**src/rtl/xarb_rr.sv**
```systemverilog
// Round-robin arbiter with packet locking: picks one of NUM_IN valid/ready streams
// and holds the grant from first offer until the last flit of that packet transfers.

module xarb_rr_lane #(
  parameter int ID_W = 2,
  parameter int LANE = 0
) (
  input  logic [ID_W-1:0] sel,
  input  logic            xfer_en,
  output logic            rdy
);
  assign rdy = xfer_en && (sel == ID_W'(LANE));
endmodule

module xarb_rr #(
  parameter  int NUM_IN  = 4,
  parameter  int D_WIDTH = 16,
  localparam int ID_W    = $clog2(NUM_IN)
) (
  input  logic                      clk,
  input  logic                      rstn,
  input  logic [NUM_IN-1:0]         vldi,
  input  logic [NUM_IN-1:0]         lasti,
  input  logic [NUM_IN*D_WIDTH-1:0] datai,
  output logic [NUM_IN-1:0]         rdyi,
  output logic                      vldo,
  output logic                      lasto,
  output logic [D_WIDTH-1:0]        datao,
  output logic [ID_W-1:0]           gnt,
  input  logic                      rdyo
);

  typedef enum logic {IDLE, LOCKED} st_e;

  st_e             st_q, st_d;
  logic [ID_W-1:0] ptr_q, ptr_d, lock_q, lock_d;
  logic [ID_W-1:0] rr_sel, sel, sel_inc;
  logic            rr_hit, xfer_en;

  // Rotating-priority search starting at ptr; falls back to ptr when nothing is valid.
  always_comb begin
    int idx;
    idx    = 0;
    rr_sel = ptr_q;
    rr_hit = 1'b0;
    for (int k = 0; k < NUM_IN; k++) begin
      idx = int'(ptr_q) + k;
      if (idx >= NUM_IN) idx = idx - NUM_IN;
      if (!rr_hit && vldi[idx]) begin
        rr_hit = 1'b1;
        rr_sel = ID_W'(idx);
      end
    end
  end

  assign sel     = (st_q == LOCKED) ? lock_q : rr_sel;
  assign sel_inc = (sel == ID_W'(NUM_IN - 1)) ? '0 : sel + ID_W'(1);

  // Reset gates the handshake combinationally so nothing leaks out while rstn is low.
  assign vldo    = rstn && vldi[sel];
  assign lasto   = lasti[sel];
  assign datao   = datai[int'(sel)*D_WIDTH +: D_WIDTH];
  assign gnt     = sel;
  assign xfer_en = vldo && rdyo;

  for (genvar i = 0; i < NUM_IN; i++) begin : g_lane
    xarb_rr_lane #(.ID_W(ID_W), .LANE(i)) u_lane (
      .sel     (sel),
      .xfer_en (xfer_en),
      .rdy     (rdyi[i])
    );
  end

  always_comb begin
    st_d   = st_q;
    ptr_d  = ptr_q;
    lock_d = lock_q;
    case (st_q)
      IDLE: begin
        if (vldo) begin
          if (rdyo && lasto) begin
            ptr_d = sel_inc;
          end else begin
            // Unaccepted offers lock too, keeping the offered flit stable under stall.
            st_d   = LOCKED;
            lock_d = sel;
          end
        end
      end
      LOCKED: begin
        if (xfer_en && lasto) begin
          st_d  = IDLE;
          ptr_d = sel_inc;
        end
      end
      default: st_d = IDLE;
    endcase
  end

  always_ff @(posedge clk or negedge rstn) begin
    if (!rstn) begin
      st_q   <= IDLE;
      ptr_q  <= '0;
      lock_q <= '0;
    end else begin
      st_q   <= st_d;
      ptr_q  <= ptr_d;
      lock_q <= lock_d;
    end
  end

endmodule
```
**config.mk**
```make
export PLATFORM = ihp-sg13g2
export DESIGN_NAME = xarb_rr
export DESIGN_NICKNAME = d
export VERILOG_FILES = /design/src/rtl/xarb_rr.sv
export SDC_FILE = /design/constraint.sdc
export NUM_CORES = 1
export LEC_CHECK = 0
export BUFFER_PORTS_ARGS = -buffer_cell sg13g2_buf_2
export CAP_MARGIN = 20
export CELL_PAD_IN_SITES_DETAIL_PLACEMENT = 1
export CELL_PAD_IN_SITES_GLOBAL_PLACEMENT = 1
export CORE_ASPECT_RATIO = 0.7
export CORE_MARGIN = 20
export CORE_UTILIZATION = 27
export DETAILED_ROUTE_END_ITERATION = 8
export PLACE_DENSITY_LB_ADDON = 0.1
export RECOVER_POWER = 25
export SLEW_MARGIN = 20
export SYNTH_ARGS = -nofsm -noshare
export SYNTH_HDL_FRONTEND = slang
export SYNTH_SLANG_ARGS = --single-unit
```
**constraint.sdc**
```tcl
create_clock -name clk -period 1.3 [get_ports clk]
set_input_delay 0.13 -clock clk [delete_from_list [all_inputs] [get_ports clk]]
set_output_delay 0.13 -clock clk [all_outputs]
set_load 0.05 [all_outputs]
```
# --- Word level (Yosys, flattened, before mapping) ---
# Index checks and enable logic that the tools add are counted.
classes:
  add_sub_neg: 8
  n_lt_le_gt_ge: 9
  eq_ne: 6
  shifts: 1
  mux: 37
  bitwise_logic: 2
  n_reduce_logical: 17
ops:
  columns: ["cell", "n"]
  rows:
  - ["< comparator 32 x 4 -> 1 bit, second input constant", 4]
  - ["two-way mux 32 bit", 4]
  - ["variable part select 64 x 7 -> 16 bit", 1]
  - ["two-way mux 2 bit", 9]
  - ["two-way mux 1 bit", 16]
  - ["binary-select mux 1 bit (select 2 bit)", 6]
  - ["subtractor 3 x 3 -> 4 bit, second input constant", 3]
  - ["logical AND 1 bit", 11]
  - ["greater-or-equal comparator 3 bit, second input constant", 3]
  - ["adder 2 x 2 -> 3 bit, second input constant", 2]
  - ["AND reduction 3 bit", 2]
  - ["equality test 2 bit, second input constant", 2]
  - ["!= test 2 bit, second input constant", 2]
  - ["one-hot mux 2 bit (2 select lines)", 1]
  - ["subtractor 2 x 3 -> 4 bit, second input constant", 1]
  - ["adder 2 x 1 -> 3 bit, second input constant", 1]
  - ["greater-or-equal comparator 2 x 3 -> 1 bit, second input constant", 1]
  - ["zero test 1 bit", 3]
  - ["< comparator 2 x 3 -> 1 bit, second input constant", 1]
  - ["adder 2 x 1 -> 2 bit, second input constant", 1]
  - ["equality test 2 x 1 -> 1 bit, second input constant", 1]
  - ["zero test 2 bit", 1]
  - ["!= test 2 x 1 -> 1 bit, second input constant", 1]
  - ["inverter 1 bit", 2]
  - ["one-hot mux 1 bit (2 select lines)", 1]
word_totals:
  reg_bits: 5
  in_bits: 75
  word_cells: 83

# --- Logic depth before layout (Yosys ltp) ---
# Gate-level depths: netlist (run 1).
logic_depth:
  depth_word: 23
  mapped_depth: 10
  ltp_nobuf: 7

# --- By module ---
# A second synthesis (run 1) with hierarchy kept.
unflattened:
  cells_unflattened: 91
  hier_area_um2: 1632.9
by_module_without_submodules:
  columns: ["mod", "instances", "cells_per_inst", "area_per_inst_um2", "seq_area_each_um2"]
  rows:
  - ["xarb_rr", 1, 84, 1556.7, 244.9]
  - ["xarb_rr_lane (g_lane[1].u_lane ...)", 2, 2, 20.0, 0.0]
  - ["xarb_rr_lane (g_lane[0].u_lane)", 1, 2, 23.6, 0.0]
  - ["xarb_rr_lane (g_lane[3].u_lane)", 1, 1, 12.7, 0.0]

# --- Worst setup path before layout (run 1) ---
# OpenSTA, ideal clock, no wires.
synth_path:
  path_kind: "register to register"
  start: "register ptr_q[0]"
  end: "register ptr_q[1]"
  arrival_ns: 1.568
  slack_ns: -0.386
  path_stages_with_launch: 9
  path_buffers: 1
  period_less_slack_ns: 1.686
  cell_sequence: "dfrbpq_1 > buf_8 > nand2b_2 > o21ai_1 > and4_1 > nor4_1 > nor4_2 > nand3_1 > mux2_1"
synth_lines:
  columns: ["element", "line_no", "rtl"]
  rows:
  - ["from (decl)", "36", "logic [ID_W-1:0] ptr_q, ptr_d, lock_q, lock_d;"]
  - ["from (signal assigned)", "107", "ptr_q <= ptr_d;"]
  - ["parallel branches: the longest is 14 deep, another holds subtractor 3 x 3 -> 4 bit", null, null]
  - ["two-way mux 2 bit *", "49", "if (!rr_hit && vldi[idx]) begin"]
  - ["two-way mux 2 bit *", "56", "assign sel = (st_q == LOCKED) ? lock_q : rr_sel;"]
  - ["binary-select mux 1 bit (select 2 bit) *", "61", "assign lasto = lasti[sel];"]
  - ["two-way mux 1 bit (not written as such) *", "61", null]
  - ["named net lasto", "27", "output logic lasto,"]
  - ["logical AND 1 bit, on equally long branches", "81, 91", null]
  - ["!= test 2 bit (no source line) / != test 2 x 1 -> 1 bit (equally long branches)", null, null]
  - ["AND reduction 3 bit (no source line) *", null, null]
# Mark *: on every way through the listed nets, which the timed path passes. The select of a mux whose other input is x is not followed.
# A chain may end at the register's enable or synchronous reset.

# --- Worst setup path in the final report (run 1) ---
layout_path:
  start: "register ptr_q[0]"
  end: "output datao[3]"
layout_via:
  elab_chain_cells: 17
layout_lines:
  columns: ["element", "line_no", "rtl"]
  rows:
  - ["parallel branches: the longest is 14 deep, another holds subtractor 3 x 3 -> 4 bit", null, null]
  - ["two-way mux 2 bit *", "49", null]
  - ["two-way mux 2 bit *", "56", null]
  - ["variable part select 64 x 7 -> 16 bit *", "62", "assign datao = datai[int'(sel)*D_WIDTH +: D_WIDTH];"]
  - ["to (decl)", "28", "output logic [D_WIDTH-1:0] datao,"]
# Mark *: on every way between the ends. The select of a mux whose other input is x is not followed.

==> flow_metrics.env, run 1 <==
export IMPL_initial_utilization_pct=28.5
export IMPL_clock_sinks=5
export IMPL_syn2layout_area_growth_pct=93.1
export IMPL_grt_first_pass_wirelength_um=12200
export IMPL_fin_skew_ns=0.000684
export IMPL_reg2reg_slack_ns=-0.21
export IMPL_root_buffer="buf_4"
export IMPL_vias_per_cell=5.45
export IMPL_antenna_found_initial=0
export IMPL_routedWlPerCell_um=30.3
export IMPL_violations="setup timing"
export IMPL_cp_startpoint="ptr_q[0]"
export IMPL_hold_viol_final=0
export IMPL_yosys_area_top_type="mux4_1"
export IMPL_numCtsBuffers=3
export IMPL_drcViolationCount=0
export IMPL_crit_path_end_kind="output pin"
export IMPL_antenna_cells=0
export IMPL_drt_initial_drc_count=65
export IMPL_setup_viol_count_final=27
export IMPL_num_vias=1541
export IMPL_io_pins=99
export IMPL_worst_ep_required_time_ns=1.17
export IMPL_drive_gt1_share_pct=51.2
export IMPL_ys_top_cells_by_count="mux4_1, o21ai_1, inv_1"
export IMPL_holdWs_ns=0.259
export IMPL_synth_seq_area_share_pct=12.5
export IMPL_n_fill_cell=495
export IMPL_powerDensity_mw_per_mm2=1180
export IMPL_hp_class="input port to async pin"
export IMPL_cap_violations=0
export IMPL_min_period_ns=1.55
export IMPL_p_leak_nw=201
export IMPL_timing_fmax_mhz=644
export IMPL_syn_nets=201
export IMPL_slew_headroom_pct=90.8
export IMPL_coreArea_mm2=0.00689
export IMPL_syn_area_mm2=0.00196
export IMPL_yosysWarnings=1
export IMPL_syn_avg_cell_area_um2=15.6
export IMPL_dieArea_mm2=0.0158
export IMPL_clock_latency_ns=0.16
export IMPL_grt_max_degree=9
export IMPL_utilization_pct=54.9
export IMPL_place_inst=259
export IMPL_grt_usage_pct=7.03
export IMPL_tritoncts="done"
export IMPL_ant_nets=0
export IMPL_startpoint_type="register"
export IMPL_synthFlopType="dfrbpq_1"
export IMPL_clk_pin_slew_ns=0.03
export IMPL_outcome="complete, but fails checks"
export IMPL_taps=0
export IMPL_cts_buffer_depth=2
export IMPL_tightest_slew_ns=0.230
export IMPL_drt_wl_total_um=8590
export IMPL_yosysMostFrequentCell="mux4_1"
export IMPL_post_place_ws_ns=-0.249
export IMPL_rr_endpoint="lock_q[0]"
export IMPL_grt_pass1_vias=1628
export IMPL_syn_inst=126
export IMPL_postCtsHoldBufs=0
export IMPL_ys_ff_latch=5
export IMPL_fin_cells=283
export IMPL_synth_top_area_share_pct=33.0
export IMPL_crit_type="register to output pin"
export IMPL_io_buffers=98
export IMPL_critPathArrivalTime_ns=1.42
export IMPL_finalPower_mw=4.45
export IMPL_grt_ovfl_total=0
export IMPL_r2r_start="ptr_q[1]"
export IMPL_die_y_um=111
export IMPL_worstPathMaxFanout=6
export IMPL_hpwl_um=7290
export IMPL_post_route_period_util_pct=119
export IMPL_firstDrtPassIters=4
export IMPL_yosys_top_cells_area="mux4_1, dfrbpq_1, o21ai_1"
export IMPL_dieWidth_um=142
export IMPL_h_tree_depth=1
export IMPL_r2r_cells=12
export IMPL_num_rows=18
export IMPL_fin_ws_ns=-0.253
export IMPL_vdd_drop_max_uv=12400
export IMPL_drv_slew=0
export IMPL_gp_congestion=0.503
export IMPL_rsz0062_at_grt="yes"
export IMPL_drv_fanout=0
export IMPL_final_nets=359
export IMPL_synth_distinct_cells=31
-- state kept, by name (all words and copies together), names as in the netlist --
register  flops
ptr_q         2
lock_q        2
st_q          1
-- what timing repair did --
item / CTS / global route
hold endpoints to repair: 0 / 0
cloned: 0 / 0
gates resized for setup: 37 / 30
endpoints found under the setup margin: 29 / 29
pin swaps: 10 / 8
setup buffers: 13 / 9
-- layout make-up --
type	instances	area [um^2]	area share [%]
multi-input combinational	99	1550	41.0
timing repair buffer	166	1880	49.7
clock inverter	1	5.44	0.144
inverter	9	52.6	1.39
sequential	5	250	6.61
clock buffer	3	43.5	1.15
-- metal layers --
metal | vias to the layer above | wire [um] | GRT usage, %
Metal5 | - | 0 | 0
Metal4 | 0 | 109 | 0
Metal3 | 14 | 2830 | 8.78
Metal2 | 714 | 5650 | 20.9
Metal1 | 813 | - | -
-- worst max path at each step --
stage,to,slack [ns],cells after the start
after floorplan,ptr_q[0],-0.36,8
after global placement,ptr_q[0],-0.18,8
after detailed placement,lock_q[0],-0.25,7
after CTS,datao[13],-0.21,9
after global routing,datao[10],-0.38,10
final,datao[3],-0.25,10
-- power breakdown --
group	internal, mW	switching [mW]
sequential	0.315	0.0737
clock	0.0861	0.0385
combinational	2.14	1.80
total	2.54	1.91
-- critical path, cell delays in order (launching register included) --
cell and delay, ns:
dfrbpq_2 0.23, nor2b_2 0.05, o21ai_1 0.09, buf_2 0.10, nand4_1 0.13, buf_1 0.10
nand2_2 0.04, buf_8 0.10, buf_16 0.08, mux4_1 0.24, buf_8 0.10
-- through the flow --
stage	setup TNS, ns	instance area, um^2
after floorplan	-2.49	2060
after global placement	-2.92	3190
after detailed placement	-4.28	3190
after CTS	-4.78	3530
after global routing	-9.25	3790
final	-5.65	3790
-- logic make-up after synthesis --
| logic type | Yosys count | share of synthesized area [%] |
|---|---|---|
| AO/OA/AOI/OAI | 28 | 15.2 |
| flip-flops | 5 | 12.5 |
| multiplexers | 21 | 36.7 |
| XOR/XNOR | 1 | 0.740 |
| AND/OR/NAND/NOR | 49 | 24.6 |
| buffers and inverters | 22 | 10.3 |
-- layout by cell type (no fill, tap or decap) --
cell       n
and2_1     4
nor4_1     2
mux2_1     4
nand2b_1   5
buf_1     41
a22oi_1    1
mux4_1    17
buf_8     19
buf_16     3
nor3_1     3
buf_4     15
a21oi_1    3
a21oi_2    4
nand3_1    5
dfrbpq_2   3
nand2_2    1
xnor2_1    1
buf_2     91
a21o_1     4
nand4_1    1
nand2_1    5
nor2_2     2
nor4_2     1
nor2b_1    6
o21ai_1   12
nand2b_2   1
nor2b_2    2
a221oi_1   4
and3_1     2
inv_2      2
nand3b_1   1
nor3_2     1
dfrbpq_1   2
or2_1      3
inv_1      8
nor2_1     1
and4_1     3
Power figures use the tool's default switching activity.
==> run 2: changes to the inputs <==
- CORE_UTILIZATION: 27 -> 30
- clock period: 1.3 -> 1.6 ns (I/O delays scaled with it)
==> flow_metrics.env, run 2 (same netlist as run 1, synthesis figures left out) <==
export IMPL_n_fill_cell=458
export IMPL_num_rows=17
export IMPL_layout_commonest_cell="buf_2"
export IMPL_io_pins=99
export IMPL_powerDensity_mw_per_mm2=941
export IMPL_postCtsHoldBufs=0
export IMPL_drt_wl_total_um=8330
export IMPL_ant_nets=0
export IMPL_finalInstanceArea_mm2=0.00328
export IMPL_cts_buffer_depth=2
export IMPL_rr_endpoint="lock_q[0]"
export IMPL_grt_usage_pct=7.28
export IMPL_drv_fanout=0
export IMPL_numCtsBuffers=3
export IMPL_hpwl_um=7220
export IMPL_grt_pass1_vias=1545
export IMPL_vdd_drop_max_uv=9750
export IMPL_drv_slew=0
export IMPL_reg2reg_slack_ns=0.03
export IMPL_setup_viol_count_final=0
export IMPL_h_tree_depth=1
export IMPL_tritoncts="done"
export IMPL_crit_path_end_kind="output pin"
export IMPL_root_buffer="buf_4"
export IMPL_grt_max_degree=9
export IMPL_post_route_period_util_pct=99.7
export IMPL_min_period_ns=1.60
export IMPL_place_inst=238
export IMPL_firstDrtPassIters=4
export IMPL_place_area_mm2=0.00297
export IMPL_top_regs="lock_q x2, ptr_q x2, st_q x1"
export IMPL_cap_violations=0
export IMPL_clk_pin_slew_ns=0.04
export IMPL_dieWidth_um=137
export IMPL_vias_per_cell=5.79
export IMPL_final_nets=328
export IMPL_timing_fmax_mhz=627
export IMPL_drive_gt1_share_pct=49.6
export IMPL_fin_cells=252
export IMPL_hp_class="input port to register"
export IMPL_tightest_slew_ns=0.239
export IMPL_r2r_cells=8
export IMPL_outcome="finished clean"
export IMPL_clock_sinks=5
export IMPL_initial_utilization_pct=31.6
export IMPL_worst_ep_required_time_ns=1.44
export IMPL_grt_ovfl_total=0
export IMPL_p_leak_nw=183
export IMPL_multi_input_area_mm2=0.00155
export IMPL_die_y_um=108
export IMPL_grt_first_pass_wirelength_um=11600
export IMPL_final_cell_mix="buf_2, buf_1, buf_4"
export IMPL_startpoint_type="register"
export IMPL_post_place_ws_ns=-0.0306
export IMPL_coreArea_mm2=0.00620
export IMPL_drcViolationCount=0
export IMPL_rsz0062_at_grt="yes"
export IMPL_io_buffers=98
export IMPL_fin_skew_ns=0.0126
export IMPL_holdWs_ns=0.339
export IMPL_cp_startpoint="ptr_q[0]"
export IMPL_setup_tns_ns=0
export IMPL_worstPathMaxFanout=7
export IMPL_crit_type="register to output pin"
export IMPL_utilization_pct=53.0
export IMPL_dieArea_mm2=0.0147
export IMPL_slew_headroom_pct=90.5
export IMPL_routedWlPerCell_um=33.0
export IMPL_hold_viol_final=0
export IMPL_num_vias=1458
export IMPL_antenna_cells=0
export IMPL_r2r_start="ptr_q[0]"
export IMPL_taps=0
export IMPL_gp_congestion=0.601
export IMPL_antenna_found_initial=0
export IMPL_clock_latency_ns=0.17
export IMPL_regArea_um2=250
export IMPL_drt_initial_drc_count=106
export IMPL_fin_ws_ns=0.00425
export IMPL_finalPower_mw=3.09
export IMPL_cp_endpoint="rdyi[0]"
export IMPL_critPathArrivalTime_ns=1.44
export IMPL_syn2layout_area_growth_pct=67.4
[run 2: cell count changes in the layout (fill, tap and decap cells not counted), sizes merged]
cell	before	now
buf	169	138
[run 2: layout make-up]
type | count | area share, %
Timing Repair Buffer | 135 | 42.0
Multi-Input combinational cell | 99 | 47.3
Inverter | 9 | 1.55
Sequential cell | 5 | 7.62
Clock buffer | 3 | 1.33
Clock inverter | 1 | 0.166
[run 2: worst max-delay path, cell delays in order, from the launching register on]
cell	delay, ns
dfrbpq_2	0.21
buf_2	0.12
nand2b_1	0.12
a21o_1	0.16
a221oi_1	0.23
a21oi_2	0.13
and3_1	0.11
and2_1	0.08
buf_4	0.10
[run 2: worst min path at each step]
stage | cells after the start | slack [ns] | endpoint | start
final | 3 | 0.34 | lock_q[1] | rdyo
after global routing | 3 | 0.34 | lock_q[1] | rdyo
after CTS | 3 | 0.34 | lock_q[1] | rdyo
after detailed placement | 1 | 0.42 | ptr_q[1] | ptr_q[1]
after global placement | 1 | 0.42 | ptr_q[1] | ptr_q[1]
after floorplan | 0 | 0.26 | lock_q[0] | rstn
[run 2: repair_timing]
action                                  in CTS  in global routing
pin swaps                                    3                 10
resized for setup                            7                 31
setup buffers                                1                  9
endpoints found under the setup margin      20                 25
gates cloned                                 0                  0
[run 2: routing by layer]
metal	track usage [%]	share of wire, %	up-vias	routed length [um]
Metal5	0	0	-	0
Metal4	0	0.82	0	68
Metal3	11.4	40	16	3340
Metal2	18.6	59	690	4920
Metal1	-	-	752	-
[run 2: power breakdown]
group	internal, mW	switching (mW)
clock	0.0705	0.0476
combinational	1.29	1.36
sequential	0.255	0.0647
total	1.62	1.47
==> run 3: changes to the inputs <==
- GPL_TIMING_DRIVEN: not set -> 0
==> flow_metrics.env, run 3 (same netlist as run 1, synthesis figures left out) <==
export IMPL_num_vias=1608
export IMPL_io_buffers=98
export IMPL_drv_fanout=0
export IMPL_hold_viol_final=0
export IMPL_die_y_um=108
export IMPL_clock_sinks=5
export IMPL_io_pins=99
export IMPL_drcViolationCount=0
export IMPL_fin_cells=270
export IMPL_grt_usage_pct=7.49
export IMPL_setup_tns_ns=-2.29
export IMPL_numCtsBuffers=3
export IMPL_antenna_cells=0
export IMPL_dieArea_mm2=0.0147
export IMPL_slew_headroom_pct=90.0
export IMPL_worstPathMaxFanout=8
export IMPL_min_period_ns=1.74
export IMPL_routedWlPerCell_um=34.4
export IMPL_clock_latency_ns=0.16
export IMPL_critPathArrivalTime_ns=1.58
export IMPL_place_area_mm2=0.00293
export IMPL_top_regs="lock_q x2, ptr_q x2, st_q x1"
export IMPL_final_cell_mix="buf_2, buf_1, buf_4"
export IMPL_root_buffer="buf_4"
export IMPL_firstDrtPassIters=4
export IMPL_antenna_found_initial=0
export IMPL_drive_gt1_share_pct=53.7
export IMPL_tightest_slew_ns=0.250
export IMPL_coreArea_mm2=0.00620
export IMPL_h_tree_depth=1
export IMPL_fin_ws_ns=-0.143
export IMPL_num_rows=17
export IMPL_rsz0062_at_grt="yes"
export IMPL_syn2layout_area_growth_pct=92.0
export IMPL_vdd_drop_max_uv=6630
export IMPL_gp_congestion=0.615
export IMPL_clk_pin_slew_ns=0.03
export IMPL_fin_skew_ns=0.00325
export IMPL_initial_utilization_pct=31.6
export IMPL_final_nets=346
export IMPL_drt_wl_total_um=9290
export IMPL_outcome="complete, but fails checks"
export IMPL_taps=0
export IMPL_timing_fmax_mhz=574
export IMPL_dieWidth_um=137
export IMPL_crit_path_end_kind="output pin"
export IMPL_tritoncts="done"
export IMPL_grt_max_degree=9
export IMPL_reg2reg_slack_ns=-0.08
export IMPL_hp_class="input port to async pin"
export IMPL_hpwl_um=6820
export IMPL_violations="setup timing"
export IMPL_ant_nets=0
export IMPL_place_inst=234
export IMPL_startpoint_type="register"
export IMPL_crit_type="register to output pin"
export IMPL_p_leak_nw=161
export IMPL_setup_viol_count_final=21
export IMPL_post_route_period_util_pct=109
export IMPL_cap_violations=0
export IMPL_cts_buffer_depth=2
export IMPL_grt_pass1_vias=1683
export IMPL_grt_ovfl_total=0
export IMPL_vias_per_cell=5.96
export IMPL_grt_first_pass_wirelength_um=12100
export IMPL_finalInstanceArea_mm2=0.00376
export IMPL_drv_slew=0
export IMPL_layout_commonest_cell="buf_2"
export IMPL_worst_ep_required_time_ns=1.44
export IMPL_drt_initial_drc_count=78
export IMPL_powerDensity_mw_per_mm2=984
-- run 3: changes by cell type in the layout (fill, tap and decap cells not counted), sizes merged --
| cell | previous run | this run |
|---|---|---|
| buf | 138 | 156 |
-- run 3: worst max-delay path: stages (launching register included) --
cell and delay, ns:
dfrbpq_2 0.20, buf_8 0.08, nor2b_2 0.03, o21ai_1 0.15, nand4_1 0.20, nand2_1 0.12
buf_8 0.10, buf_16 0.07, buf_16 0.06, buf_16 0.07, mux4_1 0.23, buf_8 0.10
-- run 3: area by class of cell --
cell class	count	area [um^2]
clock inverters	1	5.44
multi-input cells	99	1560
inverters	9	54.4
clock buffers	3	43.5
repair buffers	143	1690
fillers	432	2430
plain buffers	10	163
flip-flops and latches	5	250
-- run 3: final timing paths --
kind	from	end	cells past startpoint
max reg2reg	ptr_q[0]	lock_q[1]	12
min reg2reg	ptr_q[1]	ptr_q[1]	2
max in group asynchronous	rstn	ptr_q[0]	2
max	ptr_q[0]	datao[10]	11
min	rstn	st_q	1
min in group clk	rdyo	st_q	4
-- run 3: repair_timing --
action | in CTS | in global routing
gates resized for setup | 53 | 31
endpoints found under the setup margin | 27 | 27
setup buffers | 20 | 16
pin swaps | 15 | 18
hold buffers | 0 | 0
-- run 3: where the power goes --
| part | internal [mW] | total (mW) | switching [mW] |
|---|---|---|---|
| Sequential | 0.255 | 0.290 | 0.0354 |
| Combinational | 1.77 | 3.31 | 1.54 |
| Clock | 0.0701 | 0.107 | 0.0363 |
| Total | 2.09 | 3.70 | 1.61 |
-- run 3: through the flow --
stage / hold slack (ns) / setup slack, ns / util, % / power (mW)
after floorplan: 0.257 / -0.0651 / - / 2.05
after global placement: 0.402 / -0.0817 / 46.1 / 2.57
after detailed placement: 0.330 / -0.895 / 47.2 / 2.65
after CTS: 0.169 / -0.0891 / 55.7 / 3.29
after global routing: 0.196 / -0.242 / 60.7 / 3.84
final: 0.186 / -0.143 / 60.7 / 3.70
-- run 3: metal layers --
layer,global-route usage [%],wire (um),vias to the layer above
Metal1,-,-,786
Metal5,0,0,-
Metal2,19.8,5590,795
Metal4,0.132,132,0
Metal3,11.2,3570,27
